===== config.mk =====
export PLATFORM = ihp-sg13g2
export DESIGN_NAME = ddr_pixel_pack_flat
export DESIGN_NICKNAME = d
export VERILOG_FILES = /design/src/rtl/ddr_pixel_pack_pkg.sv /design/src/rtl/ddr_pixel_pack_if.sv /design/src/rtl/axis_skid_buf.sv /design/src/rtl/ddr_pixel_pack.sv /design/src/flat_wrapper.sv
export SDC_FILE = /design/constraint.sdc
export NUM_CORES = 1
export LEC_CHECK = 0
export ABC_AREA = 1
export ABC_CLOCK_PERIOD_IN_PS = 1100
export BUFFER_PORTS_ARGS = -buffer_cell sg13g2_buf_1
export CORE_MARGIN = 20
export CORE_UTILIZATION = 50
export DETAILED_ROUTE_END_ITERATION = 12
export GPL_TIMING_DRIVEN = 0
export MAX_ROUTING_LAYER = Metal4
export PLACE_DENSITY_LB_ADDON = 0.15
export SYNTH_ARGS = -nofsm -noshare
export SYNTH_HDL_FRONTEND = slang
export SYNTH_SLANG_ARGS = --single-unit

===== constraint.sdc =====
create_clock -name m00_axis_aclk -period 1.1 [get_ports m00_axis_aclk]
set_clock_uncertainty 0.05 [all_clocks]
set_input_delay 0.11 -clock m00_axis_aclk [delete_from_list [all_inputs] [get_ports m00_axis_aclk]]
set_output_delay 0.11 -clock m00_axis_aclk [all_outputs]
set_load 0.03 [all_outputs]

===== src/rtl/ddr_pixel_pack_pkg.sv =====
// Shared constants for the D2Q9 pixel packer: direction slice order,
// skid-buffer state encodings and default geometry.
package ddr_pixel_pack_pkg;

    localparam int DEFAULT_DATA_WIDTH    = 16;
    localparam int DEFAULT_DEPTH         = 2500;
    localparam int DEFAULT_ADDRESS_WIDTH = 12;

    // Slot of each D2Q9 direction inside the packed beat, lowest slot first.
    localparam int DIR_N     = 0;
    localparam int DIR_NULL  = 1;
    localparam int DIR_NE    = 2;
    localparam int DIR_E     = 3;
    localparam int DIR_SE    = 4;
    localparam int DIR_S     = 5;
    localparam int DIR_SW    = 6;
    localparam int DIR_W     = 7;
    localparam int DIR_NW    = 8;
    localparam int DIR_COUNT = 9;

    typedef enum logic [1:0] {
        SKID_EMPTY = 2'd0,
        SKID_ONE   = 2'd1,
        SKID_FULL  = 2'd2
    } skid_state_t;

    function automatic int dir_lsb(input int dir, input int data_width);
        return dir * data_width;
    endfunction

endpackage


===== src/rtl/ddr_pixel_pack_if.sv =====
// AXI-Stream style output bundle of the pixel packer, carrying the pixel
// index alongside the usual tdata/tlast/tstrb.
interface ddr_pixel_pack_if
    import ddr_pixel_pack_pkg::*;
#(
    parameter int DATA_WIDTH    = DEFAULT_DATA_WIDTH,
    parameter int ADDRESS_WIDTH = DEFAULT_ADDRESS_WIDTH
);
    logic [DIR_COUNT*DATA_WIDTH-1:0]   tdata;
    logic                              tvalid;
    logic                              tready;
    logic                              tlast;
    logic [DIR_COUNT*DATA_WIDTH/8-1:0] tstrb;
    logic [ADDRESS_WIDTH-1:0]          pix_index;

    modport master (
        output tdata, tvalid, tlast, tstrb, pix_index,
        input  tready
    );

    modport slave (
        input  tdata, tvalid, tlast, tstrb, pix_index,
        output tready
    );
endinterface


===== src/rtl/axis_skid_buf.sv =====
// Two-entry skid buffer: the output register holds the head beat, the skid
// register catches one extra beat so the upstream ready can be registered.
module axis_skid_buf
    import ddr_pixel_pack_pkg::*;
#(
    parameter int WIDTH = 8
) (
    input  logic             m00_axis_aclk,
    input  logic             m00_axis_areset,
    input  logic [WIDTH-1:0] s_data,
    input  logic             s_valid,
    output logic             s_ready,
    output logic [WIDTH-1:0] m_data,
    output logic             m_valid,
    input  logic             m_ready
);
    skid_state_t      state_q;
    skid_state_t      state_d;
    logic [WIDTH-1:0] skid_data;
    logic             accept;
    logic             transfer;
    logic             load_out;
    logic             load_out_from_skid;
    logic             load_skid;

    assign accept   = s_valid && s_ready;
    assign transfer = m_valid && m_ready;
    assign m_valid  = (state_q != SKID_EMPTY);

    always_ff @(posedge m00_axis_aclk) begin
        if (m00_axis_areset) begin
            state_q <= SKID_EMPTY;
            s_ready <= 1'b1;
        end else begin
            state_q <= state_d;
            s_ready <= (state_d != SKID_FULL);
        end
    end

    // Accept in FULL cannot happen because s_ready is already low there.
    always_comb begin
        state_d            = state_q;
        load_out           = 1'b0;
        load_out_from_skid = 1'b0;
        load_skid          = 1'b0;
        case (state_q)
            SKID_EMPTY: begin
                if (accept) begin
                    state_d  = SKID_ONE;
                    load_out = 1'b1;
                end
            end
            SKID_ONE: begin
                case ({accept, transfer})
                    2'b10: begin
                        state_d   = SKID_FULL;
                        load_skid = 1'b1;
                    end
                    2'b01: state_d  = SKID_EMPTY;
                    2'b11: load_out = 1'b1;
                    default: ;
                endcase
            end
            SKID_FULL: begin
                if (transfer) begin
                    state_d            = SKID_ONE;
                    load_out_from_skid = 1'b1;
                end
            end
            default: state_d = SKID_EMPTY;
        endcase
    end

    always_ff @(posedge m00_axis_aclk) begin
        if (m00_axis_areset) begin
            m_data    <= '0;
            skid_data <= '0;
        end else begin
            if (load_out) begin
                m_data <= s_data;
            end else if (load_out_from_skid) begin
                m_data <= skid_data;
            end
            if (load_skid) begin
                skid_data <= s_data;
            end
        end
    end

endmodule


===== src/rtl/ddr_pixel_pack.sv =====
// Packs the nine D2Q9 distributions of one pixel into a single stream beat,
// tagging it with its frame index and marking the last pixel of each frame.
module ddr_pixel_pack
    import ddr_pixel_pack_pkg::*;
#(
    parameter int DATA_WIDTH    = DEFAULT_DATA_WIDTH,
    parameter int DEPTH         = DEFAULT_DEPTH,
    parameter int ADDRESS_WIDTH = DEFAULT_ADDRESS_WIDTH
) (
    input  logic                  m00_axis_aclk,
    input  logic                  m00_axis_areset,
    input  logic [DATA_WIDTH-1:0] n_in,
    input  logic [DATA_WIDTH-1:0] null_in,
    input  logic [DATA_WIDTH-1:0] ne_in,
    input  logic [DATA_WIDTH-1:0] e_in,
    input  logic [DATA_WIDTH-1:0] se_in,
    input  logic [DATA_WIDTH-1:0] s_in,
    input  logic [DATA_WIDTH-1:0] sw_in,
    input  logic [DATA_WIDTH-1:0] w_in,
    input  logic [DATA_WIDTH-1:0] nw_in,
    input  logic                  pix_valid,
    output logic                  pix_ready,
    ddr_pixel_pack_if.master      m00_axis,
    output logic                  frame_done
);
    localparam int PIXEL_WIDTH   = DIR_COUNT * DATA_WIDTH;
    localparam int PAYLOAD_WIDTH = ADDRESS_WIDTH + 1 + PIXEL_WIDTH;
    localparam logic [ADDRESS_WIDTH-1:0] LAST_INDEX = ADDRESS_WIDTH'(DEPTH - 1);

    logic [PIXEL_WIDTH-1:0]   pixel_word;
    logic [ADDRESS_WIDTH-1:0] pix_count;
    logic                     accept;
    logic [PAYLOAD_WIDTH-1:0] in_payload;
    logic [PAYLOAD_WIDTH-1:0] out_payload;

    assign accept = pix_valid && pix_ready;

    always_comb begin
        pixel_word = '0;
        pixel_word[dir_lsb(DIR_N,    DATA_WIDTH) +: DATA_WIDTH] = n_in;
        pixel_word[dir_lsb(DIR_NULL, DATA_WIDTH) +: DATA_WIDTH] = null_in;
        pixel_word[dir_lsb(DIR_NE,   DATA_WIDTH) +: DATA_WIDTH] = ne_in;
        pixel_word[dir_lsb(DIR_E,    DATA_WIDTH) +: DATA_WIDTH] = e_in;
        pixel_word[dir_lsb(DIR_SE,   DATA_WIDTH) +: DATA_WIDTH] = se_in;
        pixel_word[dir_lsb(DIR_S,    DATA_WIDTH) +: DATA_WIDTH] = s_in;
        pixel_word[dir_lsb(DIR_SW,   DATA_WIDTH) +: DATA_WIDTH] = sw_in;
        pixel_word[dir_lsb(DIR_W,    DATA_WIDTH) +: DATA_WIDTH] = w_in;
        pixel_word[dir_lsb(DIR_NW,   DATA_WIDTH) +: DATA_WIDTH] = nw_in;
    end

    // Index and tlast are decided at accept time so they travel with the pixel.
    assign in_payload = {pix_count, (pix_count == LAST_INDEX), pixel_word};

    always_ff @(posedge m00_axis_aclk) begin
        if (m00_axis_areset) begin
            pix_count <= '0;
        end else if (accept) begin
            pix_count <= (pix_count == LAST_INDEX) ? '0 : pix_count + 1'b1;
        end
    end

    axis_skid_buf #(
        .WIDTH (PAYLOAD_WIDTH)
    ) u_skid (
        .m00_axis_aclk   (m00_axis_aclk),
        .m00_axis_areset (m00_axis_areset),
        .s_data          (in_payload),
        .s_valid         (pix_valid),
        .s_ready         (pix_ready),
        .m_data          (out_payload),
        .m_valid         (m00_axis.tvalid),
        .m_ready         (m00_axis.tready)
    );

    assign m00_axis.tdata     = out_payload[PIXEL_WIDTH-1:0];
    assign m00_axis.tlast     = out_payload[PIXEL_WIDTH];
    assign m00_axis.pix_index = out_payload[PAYLOAD_WIDTH-1:PIXEL_WIDTH+1];
    assign m00_axis.tstrb     = '1;

    always_ff @(posedge m00_axis_aclk) begin
        if (m00_axis_areset) begin
            frame_done <= 1'b0;
        end else begin
            frame_done <= m00_axis.tvalid && m00_axis.tready && m00_axis.tlast;
        end
    end

endmodule


===== src/flat_wrapper.sv =====
// flat-port wrapper written by rule: the top's interface ports become plain ports
module ddr_pixel_pack_flat import ddr_pixel_pack_pkg::*;
#(
    parameter int DATA_WIDTH    = DEFAULT_DATA_WIDTH,
    parameter int DEPTH         = DEFAULT_DEPTH,
    parameter int ADDRESS_WIDTH = DEFAULT_ADDRESS_WIDTH
)
  (m00_axis_aclk, m00_axis_areset, n_in, null_in, ne_in, e_in, se_in, s_in, sw_in, w_in, nw_in, pix_valid, pix_ready, frame_done, m00_axis_tdata, m00_axis_tvalid, m00_axis_tlast, m00_axis_tstrb, m00_axis_pix_index, m00_axis_tready);
  ddr_pixel_pack_if #(.DATA_WIDTH(DATA_WIDTH), .ADDRESS_WIDTH(ADDRESS_WIDTH)) m00_axis_i ();
  input  logic m00_axis_aclk;
  input  logic m00_axis_areset;
  input  logic [DATA_WIDTH-1:0] n_in;
  input  logic [DATA_WIDTH-1:0] null_in;
  input  logic [DATA_WIDTH-1:0] ne_in;
  input  logic [DATA_WIDTH-1:0] e_in;
  input  logic [DATA_WIDTH-1:0] se_in;
  input  logic [DATA_WIDTH-1:0] s_in;
  input  logic [DATA_WIDTH-1:0] sw_in;
  input  logic [DATA_WIDTH-1:0] w_in;
  input  logic [DATA_WIDTH-1:0] nw_in;
  input  logic pix_valid;
  output logic pix_ready;
  output logic frame_done;
  output wire logic [$bits(m00_axis_i.tdata)-1:0] m00_axis_tdata;
  output wire logic [$bits(m00_axis_i.tvalid)-1:0] m00_axis_tvalid;
  output wire logic [$bits(m00_axis_i.tlast)-1:0] m00_axis_tlast;
  output wire logic [$bits(m00_axis_i.tstrb)-1:0] m00_axis_tstrb;
  output wire logic [$bits(m00_axis_i.pix_index)-1:0] m00_axis_pix_index;
  input wire logic [$bits(m00_axis_i.tready)-1:0] m00_axis_tready;
  assign m00_axis_tdata = m00_axis_i.tdata;
  assign m00_axis_tvalid = m00_axis_i.tvalid;
  assign m00_axis_tlast = m00_axis_i.tlast;
  assign m00_axis_tstrb = m00_axis_i.tstrb;
  assign m00_axis_pix_index = m00_axis_i.pix_index;
  assign m00_axis_i.tready = m00_axis_tready;
  ddr_pixel_pack #(.DATA_WIDTH(DATA_WIDTH), .DEPTH(DEPTH), .ADDRESS_WIDTH(ADDRESS_WIDTH)) u_core (.m00_axis_aclk(m00_axis_aclk), .m00_axis_areset(m00_axis_areset), .n_in(n_in), .null_in(null_in), .ne_in(ne_in), .e_in(e_in), .se_in(se_in), .s_in(s_in), .sw_in(sw_in), .w_in(w_in), .nw_in(nw_in), .pix_valid(pix_valid), .pix_ready(pix_ready), .m00_axis(m00_axis_i), .frame_done(frame_done));
endmodule

==> impl_results.md, run 1 <==
- Status: finished with violations
- Failing checks: setup timing
- Hold_ws: 26.4 ps
- Largest net degree at the start of global routing: 9
- Complex-gate fraction of the synthesized area: 22.6%
- Fmax: 0.720 GHz
- Post-synthesis cell count: 1,489
- Total I/O pin count: 326
- Leakage: 1080 nW
- Number of global-route vias before repair: 14.4k
- Min-Delay Path Class: in -> reg
- Worst-case clock buffer depth: 3
- Area share of xor/xnor cells in the synthesized design: 0.0546%
- # H-tree levels: 3
- Die area: 0.0732 mm2
- Wire per inst: 29.8 um
- Initial antenna violation count: 0
- CTS root buf: buf_8
- Req. time, crit path: 1250 ps
- Most frequent cells in the layout: 433 x buf_1, 348 x tiehi, 323 x dfrbpq_1
- Seq/Total Area, Yosys: 60.8%
- Number of max-cap violations: 0
- Tap cells: 0
- Wl on Metal2: 40.4 mm
- Cts bufs inserted: 51
- Clock network power share: 34.2%
- Synthesized area per cell: 17.9 um2
- First-pass GRT wire length: 104 mm
- Crit-path slowest cell: dfrbpq_2
- Via density: 5.80
- Number of nets in the layout: 2,669
- Die Y: 271 um
- Max-fanout violation count: 0
- Number of port buffers: 306
- Worst hold stages: 3
- Clk pin slew, worst setup/hold paths: 30 ps
- #FFs+latches synth: 330
- Vias: 14.6k
- Share of layout cells above drive strength 1: 19.8%
- Comb pwr share: 11.0%
- Core Util, Final: 79.4%
- Finished Cell Area: 0.0415 mm2
- Initial core utilization: 50.9%
- Placed cell count: 2,263
- Worst skew pair latency: 320 ps
- Count of pins over their slew limit: 0
- Final critical-path share of the clock period: 126%
- Internal power: 25.6 mW
- RSZ-0062 raised after global routing: yes
- Worst Setup Slack, final: -289 ps
- Final GP Congestion: 0.696
- Net Sw Frac: 18.4%
- Core area: 0.0523 mm2
- Overflow after GRT: 0
- Detail Route Antenna Nets: 0
- WL Metal4: 4.48 mm
- Synth Cell Area: 0.0266 mm2
- Simple-gate share of the synthesized area: 6.31%
- Routed WL: 75.4 mm
- DRT iter0 DRCs: 1,025
- Die width: 271 um
- Final Critical Period: 1390 ps
- Critical-path cell list: nand2_2 -> inv_4 -> and3_2 -> nand2_2 -> buf_8 -> buf_16 -> buf_16 -> buf_16 -> buf_16 -> buf_2 -> o21ai_1 -> a21oi_2
- Final std cells w/o fill: 2,526
- Setup TNS: -49,770 ps
- Worst Max-Slew Pin Slew: 303 ps
- Fin. Hold Viols: 0
- Post-synthesis cell type count: 27
- Area after DPL: 0.0322 mm2
- CP Max Fanout: 8
- CP Launch Type: register
- Largest family of logic cells by synthesized area: compound AO/OA/AOI/OAI gates
- CP arrival: 1540 ps
- Crit. End Element: register
- Dpl hpwl: 50.4 mm
- Row Count: 60
- Drt pass-1 iters: 5
- Pwr Density: 756 mW/mm2
- Mux contribution to synthesized area: 0%
- Most common cell after layout, fill and taps aside: buf_1
- Sink Count: 330
- Predominant post-synthesis flop cell: dfrbpq_1
- Routed Metal3 length: 30.5 mm
- Area Overhead vs Synth: 56.0%
- Antenna cells: 0
- CP max stage delay: 190 ps
- Sw Pwr: 5.76 mW
- Worst VDD drop: 12,600 uV
- DRC errors left: 0
- Slew HR: 87.9%
- GRT Total Usage: 16.7%
- Final Setup Violations: 316
- Seq pwr share: 54.8%
- Crit Path Category: reg -> reg
- TritonCTS clock tree: built
- Synth warn: 1
- Most used cell, CP: buf_16
- R2R depth: 12
-- state kept, by name (all words and copies together), names as in the netlist --
signal and flops:
u_core.u_skid.m_data 157, u_core.u_skid.skid_data 157, u_core.pix_count 12, u_core.u_skid.state_q 2, u_core.frame_done 1, u_core.u_skid.s_ready 1
-- cell type report --
| class | instances | area [um2] |
|---|---|---|
| inverter | 168 | 945 |
| multi-input combinational | 848 | 8720 |
| sequential | 330 | 16200 |
| timing repair buffer | 638 | 8250 |
| tie | 348 | 2530 |
| clock buffer | 58 | 2430 |
| buffer | 136 | 2410 |
| fill | 1895 | 10800 |
-- layer usage --
layer | up-vias | track usage (%) | part of all wire (%)
Metal5 | - | - | 0
Metal4 | 0 | 0.591 | 5.9
Metal3 | 644 | 18.3 | 40
Metal2 | 6895 | 30.6 | 54
Metal1 | 7103 | - | -
-- worst max-delay path: cells and delay by family (launching register included) --
family          cells  cell delay, ps
flops               1             190
simple gates        3             280
compound gates      2             230
buf+inv             7             530
-- per-stage QoR --
| stage | setup WS (ps) | power, mW |
|---|---|---|
| floorplan | 6.97 | 18.5 |
| global placement | -109 | 19.2 |
| global route | -341 | 32.0 |
| CTS | -242 | 30.5 |
| finish | -289 | 31.4 |
| detailed placement | -1100 | 19.4 |
-- final timing paths --
| kind | startpoint | to | slack [ps] |
|---|---|---|---|
| worst max-delay path | u_core.u_skid.s_ready$_SDFF_PP1_ | u_core.u_skid.skid_data[109]$_SDFFE_PP0P_ | -290 |
| worst min-delay path | m00_axis_areset | u_core.pix_count[0]$_SDFFE_PP0P_ | 30 |
| worst max register to register | u_core.u_skid.s_ready$_SDFF_PP1_ | u_core.u_skid.skid_data[109]$_SDFFE_PP0P_ | -290 |
| worst min register to register | u_core.u_skid.skid_data[84]$_SDFFE_PP0P_ | u_core.u_skid.skid_data[84]$_SDFFE_PP0P_ | 240 |
-- cells in the mapped netlist, drive strengths merged (2+ instances only) --
| master | n | area (um2) |
|---|---|---|
| inv | 168 | 938 |
| a22oi | 156 | 1690 |
| nand2 | 171 | 1260 |
| nand3 | 2 | 18.1 |
| dfrbpq | 330 | 16200 |
| and2 | 2 | 18.1 |
| nor3 | 14 | 156 |
| nand4 | 2 | 21.8 |
| nor4 | 2 | 32.7 |
| buf | 142 | 1760 |
| o21ai | 158 | 1430 |
| nor2 | 19 | 142 |
| a21oi | 319 | 2890 |
-- cells by family after synthesis --
| kind of cell | Yosys count |
|---|---|
| AOI/OAI and AO/OA | 633 |
| buffers and inverters | 310 |
| and+or+nand+nor | 214 |
| xor gates and xnor gates | 1 |
| other | 1 |
| DFF | 330 |
-- power groups by stage --
| stage | Combinational (mW) | Clock [mW] | Sequential (mW) |
|---|---|---|---|
| global route | 3.68 | 11.2 | 17.2 |
| finish | 3.45 | 10.7 | 17.2 |
| floorplan | 1.01 | 0 | 17.5 |
| global placement | 1.97 | 0 | 17.2 |
| detailed placement | 2.12 | 0 | 17.3 |
| CTS | 2.65 | 10.7 | 17.1 |
-- repair_timing --
action / in CTS / in global routing
hold endpoints to repair: 283 / 2
endpoints found under the setup margin: 317 / 324
hold buffers: 143 / 1
setup buffers: 28 / 49
gates resized for setup: 220 / 356
pin swaps: 17 / 78
No activity file was read; power rests on OpenSTA's default activity.
==> run 2: changes to the inputs <==
--- a/config.mk
+++ b/config.mk
@@ -8,7 +8,7 @@
 export ABC_AREA = 1
 export ABC_CLOCK_PERIOD_IN_PS = 1100
 export BUFFER_PORTS_ARGS = -buffer_cell sg13g2_buf_1
-export CORE_MARGIN = 20
+export CORE_MARGIN = 18
 export CORE_UTILIZATION = 50
 export DETAILED_ROUTE_END_ITERATION = 12
 export GPL_TIMING_DRIVEN = 0
==> run 2 against run 1 <==
Sequential share of layout area down 0.69 points. Critical endpoint is now u_core.u_skid.skid_data[141]$_SDFFE_PP0P_. Flip-flop and latch count unchanged. Fmax increased by 2.3%. Largest cell class unchanged. Clock-buffer cell count unchanged. Hold slack better by 11 ps. First-iteration DRC count shrank 6.1%. Global-route usage up 1.6 points. Non-clock buffer count grew 6. Total power increased by 0.24%. Die area is 2.9% lower. The run still ends with setup timing unresolved.
==> impl_results.md, run 2 (synthesis gave the netlist of run 1 again) <==
- Setup TNS: -52,720 ps (was -49,770 ps)
- Status: finished with violations (unchanged)
- Failing checks: setup timing (unchanged)
- Sink Count: 330 (unchanged)
- Crit Path Category: reg -> reg (unchanged)
- CTS root buf: buf_8 (unchanged)
- Total Power: 31.4 mW (about the same)
- Number of global-route vias before repair: 14.9k (was 14.4k)
- Placed cell count: 2,263 (unchanged)
- Wire per inst: 29.3 um (was 29.8 um)
- Row Count: 60 (unchanged)
- DRC errors left: 0 (unchanged)
- R2r setup slk: -260 ps (was -290 ps)
- Die Y: 267 um (was 271 um)
- Worst skew pair latency: 320 ps (about the same)
- Worst VDD drop: 39,000 uV (was 12,600 uV)
- Number of nets in the layout: 2,675 (was 2,669)
- Final std cells w/o fill: 2,532 (was 2,526)
- Dpl hpwl: 49.8 mm (was 50.4 mm)
- Worst-case clock buffer depth: 3 (unchanged)
- Initial core utilization: 51.0% (was 50.9%)
- Layout fillers: 1,788 (was 1,895)
- Biggest registers after layout: u_core.u_skid.m_data: 157 flops, u_core.u_skid.skid_data: 157 flops, u_core.pix_count: 12 flops (unchanged)
- CP Max Fanout: 8 (unchanged)
- Min-Delay Path Class: in -> reg (unchanged)
- Routed WL: 74.1 mm (was 75.4 mm)
- GRT Total Usage: 18.3% (was 16.7%)
- Tap cells: 0 (unchanged)
- Fmax: 0.736 GHz (was 0.720 GHz)
- Initial antenna violation count: 0 (unchanged)
- Cts bufs inserted: 51 (unchanged)
- DRT iter0 DRCs: 962 (was 1,025)
- Share of layout cells above drive strength 1: 21.4% (was 19.8%)
- Area of the multi-input gates: 0.00880 mm2 (was 0.00872 mm2)
- Fin. Hold Viols: 0 (unchanged)
- Crit. Startpoint: u_core.u_skid.s_ready$_SDFF_PP1_ (unchanged)
- Area Overhead vs Synth: 58.8% (was 56.0%)
- Req. time, crit path: 1250 ps (about the same)
- # H-tree levels: 3 (unchanged)
- Via density: 5.72 (was 5.80)
- CP arrival: 1510 ps (was 1540 ps)
- Clk pin slew, worst setup/hold paths: 30 ps (about the same)
- Count of pins over their slew limit: 0 (unchanged)
- Most common cell after layout, fill and taps aside: buf_1 (unchanged)
- Number of port buffers: 306 (unchanged)
- Hold_sp: e_in[0] (was m00_axis_areset)
- Final Critical Period: 1360 ps (was 1390 ps)
- CP Launch Type: register (unchanged)
- First-pass GRT wire length: 111 mm (was 104 mm)
- Worst Max-Slew Pin Slew: 305 ps (was 303 ps)
- Finished Cell Area: 0.0422 mm2 (was 0.0415 mm2)
- Max-fanout violation count: 0 (unchanged)
- Worst Setup Slack, final: -258 ps (was -289 ps)
- Leakage: 1060 nW (was 1080 nW)
- Crit. End Element: register (unchanged)
- Die area: 0.0711 mm2 (was 0.0732 mm2)
- Detail Route Antenna Nets: 0 (unchanged)
- Core area: 0.0521 mm2 (was 0.0523 mm2)
- Vias: 14.5k (was 14.6k)
- Pwr Density: 745 mW/mm2 (was 756 mW/mm2)
- Final Setup Violations: 318 (was 316)
- FF+latch area: 0.0162 mm2 (unchanged)
- Number of max-cap violations: 0 (unchanged)
- Largest net degree at the start of global routing: 9 (unchanged)
- RR Startpoint: u_core.u_skid.s_ready$_SDFF_PP1_ (unchanged)
- Drt pass-1 iters: 4 (was 5)
- Die width: 267 um (was 271 um)
- RSZ-0062 raised after global routing: yes (unchanged)
- Final GP Congestion: 0.705 (was 0.696)
- Slew HR: 87.8% (was 87.9%)
- Total I/O pin count: 326 (unchanged)
- Overflow after GRT: 0 (unchanged)
- Area after DPL: 0.0322 mm2 (unchanged)
- Most frequent cells in the layout: 420 x buf_1, 348 x tiehi, 323 x dfrbpq_1 (was 433 x buf_1, 348 x tiehi, 323 x dfrbpq_1)
- Final critical-path share of the clock period: 123% (was 126%)
- Antenna cells: 0 (unchanged)
- TritonCTS clock tree: built (unchanged)
## run 2: cell count changes in the layout (fill, tap and decap cells not counted), sizes merged
cell,change
buf,+6
## run 2: power breakdown
group | total, mW | internal [mW] | switching (mW)
combinational | 3.55 | 1.70 | 1.84
sequential | 17.2 | 16.9 | 0.229
clock | 10.7 | 7.03 | 3.68
## run 2: path summary, 6_finish.rpt
kind,end,cells past startpoint
worst max-delay path,u_core.u_skid.skid_data[141]$_SDFFE_PP0P_,12
worst min-delay path,u_core.u_skid.skid_data[48]$_SDFFE_PP0P_,3
worst max register to register,u_core.u_skid.skid_data[141]$_SDFFE_PP0P_,12
worst min register to register,u_core.u_skid.skid_data[45]$_SDFFE_PP0P_,2
## run 2: routing by layer
| layer | routed length [um] | global-route usage, % | vias up |
|---|---|---|---|
| Metal1 | - | - | 7131 |
| Metal2 | 39900 | 34.3 | 6821 |
| Metal3 | 30700 | 19.5 | 526 |
| Metal4 | 3570 | 0.672 | 0 |
| Metal5 | 0 | - | - |
## run 2: area by class of cell
| cell class | count | area share [%] |
|---|---|---|
| plain buffers | 136 | 6.41 |
| inverters | 168 | 2.24 |
| tie cells | 348 | 5.98 |
| flip-flops and latches | 330 | 38.3 |
| repair buffers | 644 | 20.4 |
| multi-input cells | 848 | 20.8 |
| clock buffers | 58 | 5.77 |
## run 2: repair_timing
| action | CTS | global route |
|---|---|---|
| setup buffers | 57 | 35 |
| pin swaps | 121 | 27 |
| hold buffers | 143 | 1 |
| resized for setup | 590 | 52 |
| endpoints found under the hold margin | 269 | 1 |
| endpoints found under the setup margin | 316 | 322 |
## run 2: critical path, cell delays in order (launching register included)
cell and delay [ps]:
dfrbpq_2 180, nand2_2 90, inv_4 40, and3_2 130, nand2_2 100, buf_16 110, buf_16 70, buf_16 90
buf_8 80, buf_16 70, buf_8 80, o21ai_1 100, a21oi_1 50
## run 2: per-stage QoR
stage | utilization [%] | hold WS, ps | worst slack [ps]
after CTS | 80.0 | -32.9 | -248
after detailed placement | 61.8 | 228 | -1070
final | 81.0 | 37.7 | -258
after floorplan | - | 127 | 6.97
after global routing | 81.0 | 22.1 | -342
after global placement | 60.1 | 226 | -132
==> run 3: changes to the inputs <==
--- a/config.mk
+++ b/config.mk
@@ -16,4 +16,5 @@
 export PLACE_DENSITY_LB_ADDON = 0.15
 export SYNTH_ARGS = -nofsm -noshare
 export SYNTH_HDL_FRONTEND = slang
+export SYNTH_HIERARCHICAL = 1
 export SYNTH_SLANG_ARGS = --single-unit
==> run 3 against run 2 <==
Largest cell class unchanged. Via count grew 23%. First-iteration DRC count is 42% higher. Clock-buffer cell count unchanged. Clock power barely moved. Cell count rose by 24%. Critical path depth down 1. The flow still finishes with violations (setup timing).
==> impl_results.md, run 3 <==
- Status: finished with violations (unchanged)
- Failing checks: setup timing (unchanged)
- First-pass GRT wire length: 125 mm (was 111 mm)
- Number of max-cap violations: 0 (unchanged)
- Seq pwr share: 53.6% (was 54.6%)
- Largest net degree at the start of global routing: 9 (unchanged)
- Die Y: 284 um (was 267 um)
- Die width: 284 um (was 267 um)
- Total I/O pin count: 326 (unchanged)
- CP Launch Type: register (unchanged)
- Cts bufs inserted: 51 (unchanged)
- Top cells by area, synth: dfrbpq_1 52%, nand3_1 9.4%, a21oi_1 9.3%, inv_1 5.8%, nor3_1 4.9% (was dfrbpq_1 61%, a21oi_1 11%, a22oi_1 6.4%, o21ai_1 5.4%, nand2_1 4.5%)
- Via density: 5.70 (was 5.72)
- Crit-path slowest cell: dfrbpq_2 (unchanged)
- Pwr Density: 665 mW/mm2 (was 745 mW/mm2)
- Clock network power share: 33.7% (was 34.1%)
- Predominant post-synthesis flop cell: dfrbpq_1 (unchanged)
- Fmax: 0.783 GHz (was 0.736 GHz)
- Final critical-path share of the clock period: 116% (was 123%)
- CP max stage delay: 200 ps (was 180 ps)
- Most frequent cells in the layout: 461 x buf_1, 348 x tiehi, 327 x inv_1 (was 420 x buf_1, 348 x tiehi, 323 x dfrbpq_1)
- Seq/Total Area, Yosys: 52.4% (was 60.8%)
- Most used cell, CP: buf_8 (was buf_16)
- Synth Cell Area: 0.0308 mm2 (was 0.0266 mm2)
- Crit. End Element: register (unchanged)
- Dpl hpwl: 61.6 mm (was 49.8 mm)
- Count of pins over their slew limit: 0 (unchanged)
- Worst VDD drop: 16,000 uV (was 39,000 uV)
- Clk pin slew, worst setup/hold paths: 30 ps (about the same)
- Vias: 17.9k (was 14.5k)
- FF+latch area: 0.0162 mm2 (about the same)
- Final GP Congestion: 0.686 (was 0.705)
- Req. time, crit path: 1250 ps (about the same)
- Initial antenna violation count: 0 (unchanged)
- Sw Pwr: 6.07 mW (was 5.75 mW)
- # H-tree levels: 3 (unchanged)
- Post-synthesis cell count: 2,041 (was 1,489)
- Delay-heaviest family, CP: buffers and inverters (unchanged)
- CP Max Fanout: 8 (unchanged)
- Drt pass-1 iters: 5 (was 4)
- Finished Cell Area: 0.0482 mm2 (was 0.0422 mm2)
- Most common cell after layout, fill and taps aside: buf_1 (unchanged)
- Placed cell count: 2,865 (was 2,263)
- Initial core utilization: 50.7% (was 51.0%)
- Final Critical Period: 1280 ps (was 1360 ps)
- DRT iter0 DRCs: 1,363 (was 962)
- Max-fanout violation count: 0 (unchanged)
- Worst skew pair latency: 330 ps (was 320 ps)
- TritonCTS clock tree: built (unchanged)
- Critical-path cell list: nand2_2 -> nor2_2 -> buf_2 -> nand2_2 -> buf_8 -> buf_16 -> buf_16 -> buf_8 -> buf_8 -> o21ai_1 -> a21oi_1 (was nand2_2 -> inv_4 -> and3_2 -> nand2_2 -> buf_16 -> buf_16 -> buf_16 -> buf_8 -> buf_16 -> buf_8 -> o21ai_1 -> a21oi_1)
- Routed WL: 88.2 mm (was 74.1 mm)
- Min-Delay Path Class: in -> reg (unchanged)
- Number of port buffers: 307 (was 306)
- Top cell type's share of synthesized area: 52.4% (was 60.8%)
- Area after DPL: 0.0368 mm2 (was 0.0322 mm2)
- Most frequent cell after synthesis: dfrbpq_1 (unchanged)
- Overflow after GRT: 0 (unchanged)
- Internal power: 25.9 mW (was 25.7 mW)
- Core area: 0.0609 mm2 (was 0.0521 mm2)
- Synth warn: 5 (was 1)
- Detail Route Antenna Nets: 0 (unchanged)
- Antenna cells: 0 (unchanged)
- Commonest cells in the netlist: 330 x dfrbpq_1, 329 x inv_1, 321 x nand3_1 (was 330 x dfrbpq_1, 319 x a21oi_1, 165 x nand2_1)
- Core Util, Final: 79.2% (was 81.0%)
- #FFs+latches synth: 330 (unchanged)
- Number of global-route vias before repair: 17.4k (was 14.9k)
- CP arrival: 1430 ps (was 1510 ps)
- Layout fillers: 2,310 (was 1,788)
- GRT Total Usage: 18.2% (was 18.3%)
- Area of the multi-input gates: 0.0119 mm2 (was 0.00880 mm2)
- Post-synthesis cell type count: 23 (was 27)
- Final std cells w/o fill: 3,134 (was 2,532)
- Worst-case clock buffer depth: 3 (unchanged)
- Biggest registers after layout: u_core/u_skid/m_data: 157 flops, u_core/u_skid/skid_data: 157 flops, u_core/pix_count: 12 flops (was u_core.u_skid.m_data: 157 flops, u_core.u_skid.skid_data: 157 flops, u_core.pix_count: 12 flops)
- Wire per inst: 28.1 um (was 29.3 um)
- Die area: 0.0809 mm2 (was 0.0711 mm2)
- Row Count: 65 (was 60)
- Crit Path Category: reg -> reg (unchanged)
- Comb pwr share: 12.7% (was 11.3%)
- Tap cells: 0 (unchanged)
- Share of layout cells above drive strength 1: 17.9% (was 21.4%)
- Number of nets in the layout: 3,277 (was 2,675)
- Area Overhead vs Synth: 56.2% (was 58.8%)
- Slew HR: 91.1% (was 87.8%)
- DRC errors left: 0 (unchanged)
- Yosys top cell by area: dfrbpq_1 (unchanged)
- Final Setup Violations: 317 (was 318)
- CTS root buf: buf_8 (unchanged)
- Synthesized area per cell: 15.1 um2 (was 17.9 um2)
- Buffers plus inverters on the worst setup path: 6 (was 7)
- Worst Setup Slack, final: -177 ps (was -258 ps)
- Worst Max-Slew Pin Slew: 223 ps (was 305 ps)
- Net Sw Frac: 19.0% (was 18.3%)
- Leakage: 1270 nW (was 1060 nW)
- RSZ-0062 raised after global routing: yes (unchanged)
- Fin. Hold Viols: 0 (unchanged)
- Sink Count: 330 (unchanged)
-- run 3: cell types whose count changed in the layout (fill, tap and decap cells not counted), moves of 24 or more --
cell     change
buf_1       +41
nor3_2     +116
nor3_1      +41
buf_8       +52
a21oi_2     -71
nand2_1     -34
a21oi_1     +67
nand2_2    -115
a22oi_1    -155
nor2b_2     +24
inv_1      +167
nand3_1    +319
nor2b_1    +135
-- run 3: timing repair --
| item | CTS | global route |
|---|---|---|
| resized for setup | 382 | 373 |
| gates cloned | 0 | 0 |
| setup buffers | 35 | 52 |
| pin swaps | 91 | 131 |
| hold buffers | 140 | 0 |
| hold endpoints to repair | 149 | 0 |
| endpoints found under the setup margin | 315 | 324 |
-- run 3: worst reg2reg max path: cells and delay by family, from the launching register on --
family / cells / stage delay (ps)
AND/OR/NAND/NOR: 3 / 190
flip-flops: 1 / 200
buffers and inverters: 6 / 530
AO/OA/AOI/OAI: 2 / 190
-- run 3: area by class of cell --
class | count | share of cell area [%]
multi-input cells | 1181 | 24.7
repair buffers | 696 | 19.9
plain buffers | 189 | 7.74
inverters | 332 | 3.79
clock buffers | 58 | 5.05
tie cells | 348 | 5.24
flip-flops and latches | 330 | 33.6
-- run 3: path summary, 6_finish.rpt --
path                                             from                                        end  slack [ps]  depth (start not counted)
max                  u_core/u_skid/s_ready$_SDFF_PP1_  u_core/u_skid/skid_data[135]$_SDFFE_PP0P_        -180                         11
min                                       null_in[12]   u_core/u_skid/skid_data[28]$_SDFFE_PP0P_          40                          3
max reg2reg          u_core/u_skid/s_ready$_SDFF_PP1_  u_core/u_skid/skid_data[135]$_SDFFE_PP0P_        -180                         11
min reg2reg  u_core/u_skid/skid_data[77]$_SDFFE_PP0P_   u_core/u_skid/skid_data[77]$_SDFFE_PP0P_         230                          2
-- run 3: cell families after synthesis --
family	share of synthesized area, %
AND/OR/NAND/NOR	20.7
buffers and inverters	12.9
AO/OA/AOI/OAI	13.9
flip-flops	52.4
other	0.0471
-- run 3: power groups by stage --
stage          sequential, mW  clock [mW]  combinational [mW]
6_report                 17.2        10.8                4.07
5_1_grt                  17.2        11.2                4.33
4_1_cts                  17.1        10.8                3.22
3_5_place_dp             17.3           0                2.46
3_3_place_gp             17.2           0                2.27
2_1_floorplan            17.5           0                1.23
-- run 3: per-stage QoR --
stage	setup WS, ps	power [mW]	TNS, ps	hold WS (ps)
2_1_floorplan	15.3	18.7	0	116
3_3_place_gp	-427	19.5	-70370	225
3_5_place_dp	-829	19.7	-172250	228
4_1_cts	-127	31.1	-19930	1.40
5_1_grt	-251	32.8	-49120	5.71
6_report	-177	32.0	-28880	38.9
-- run 3: routing by layer --
layer	part of all wire [%]	vias to the layer above	GRT usage [%]	wire length, um
Metal5	0	-	-	0
Metal4	5.7	0	0.863	5040
Metal3	39	720	18.9	34800
Metal2	55	8288	34.7	48400
Metal1	-	8851	-	-
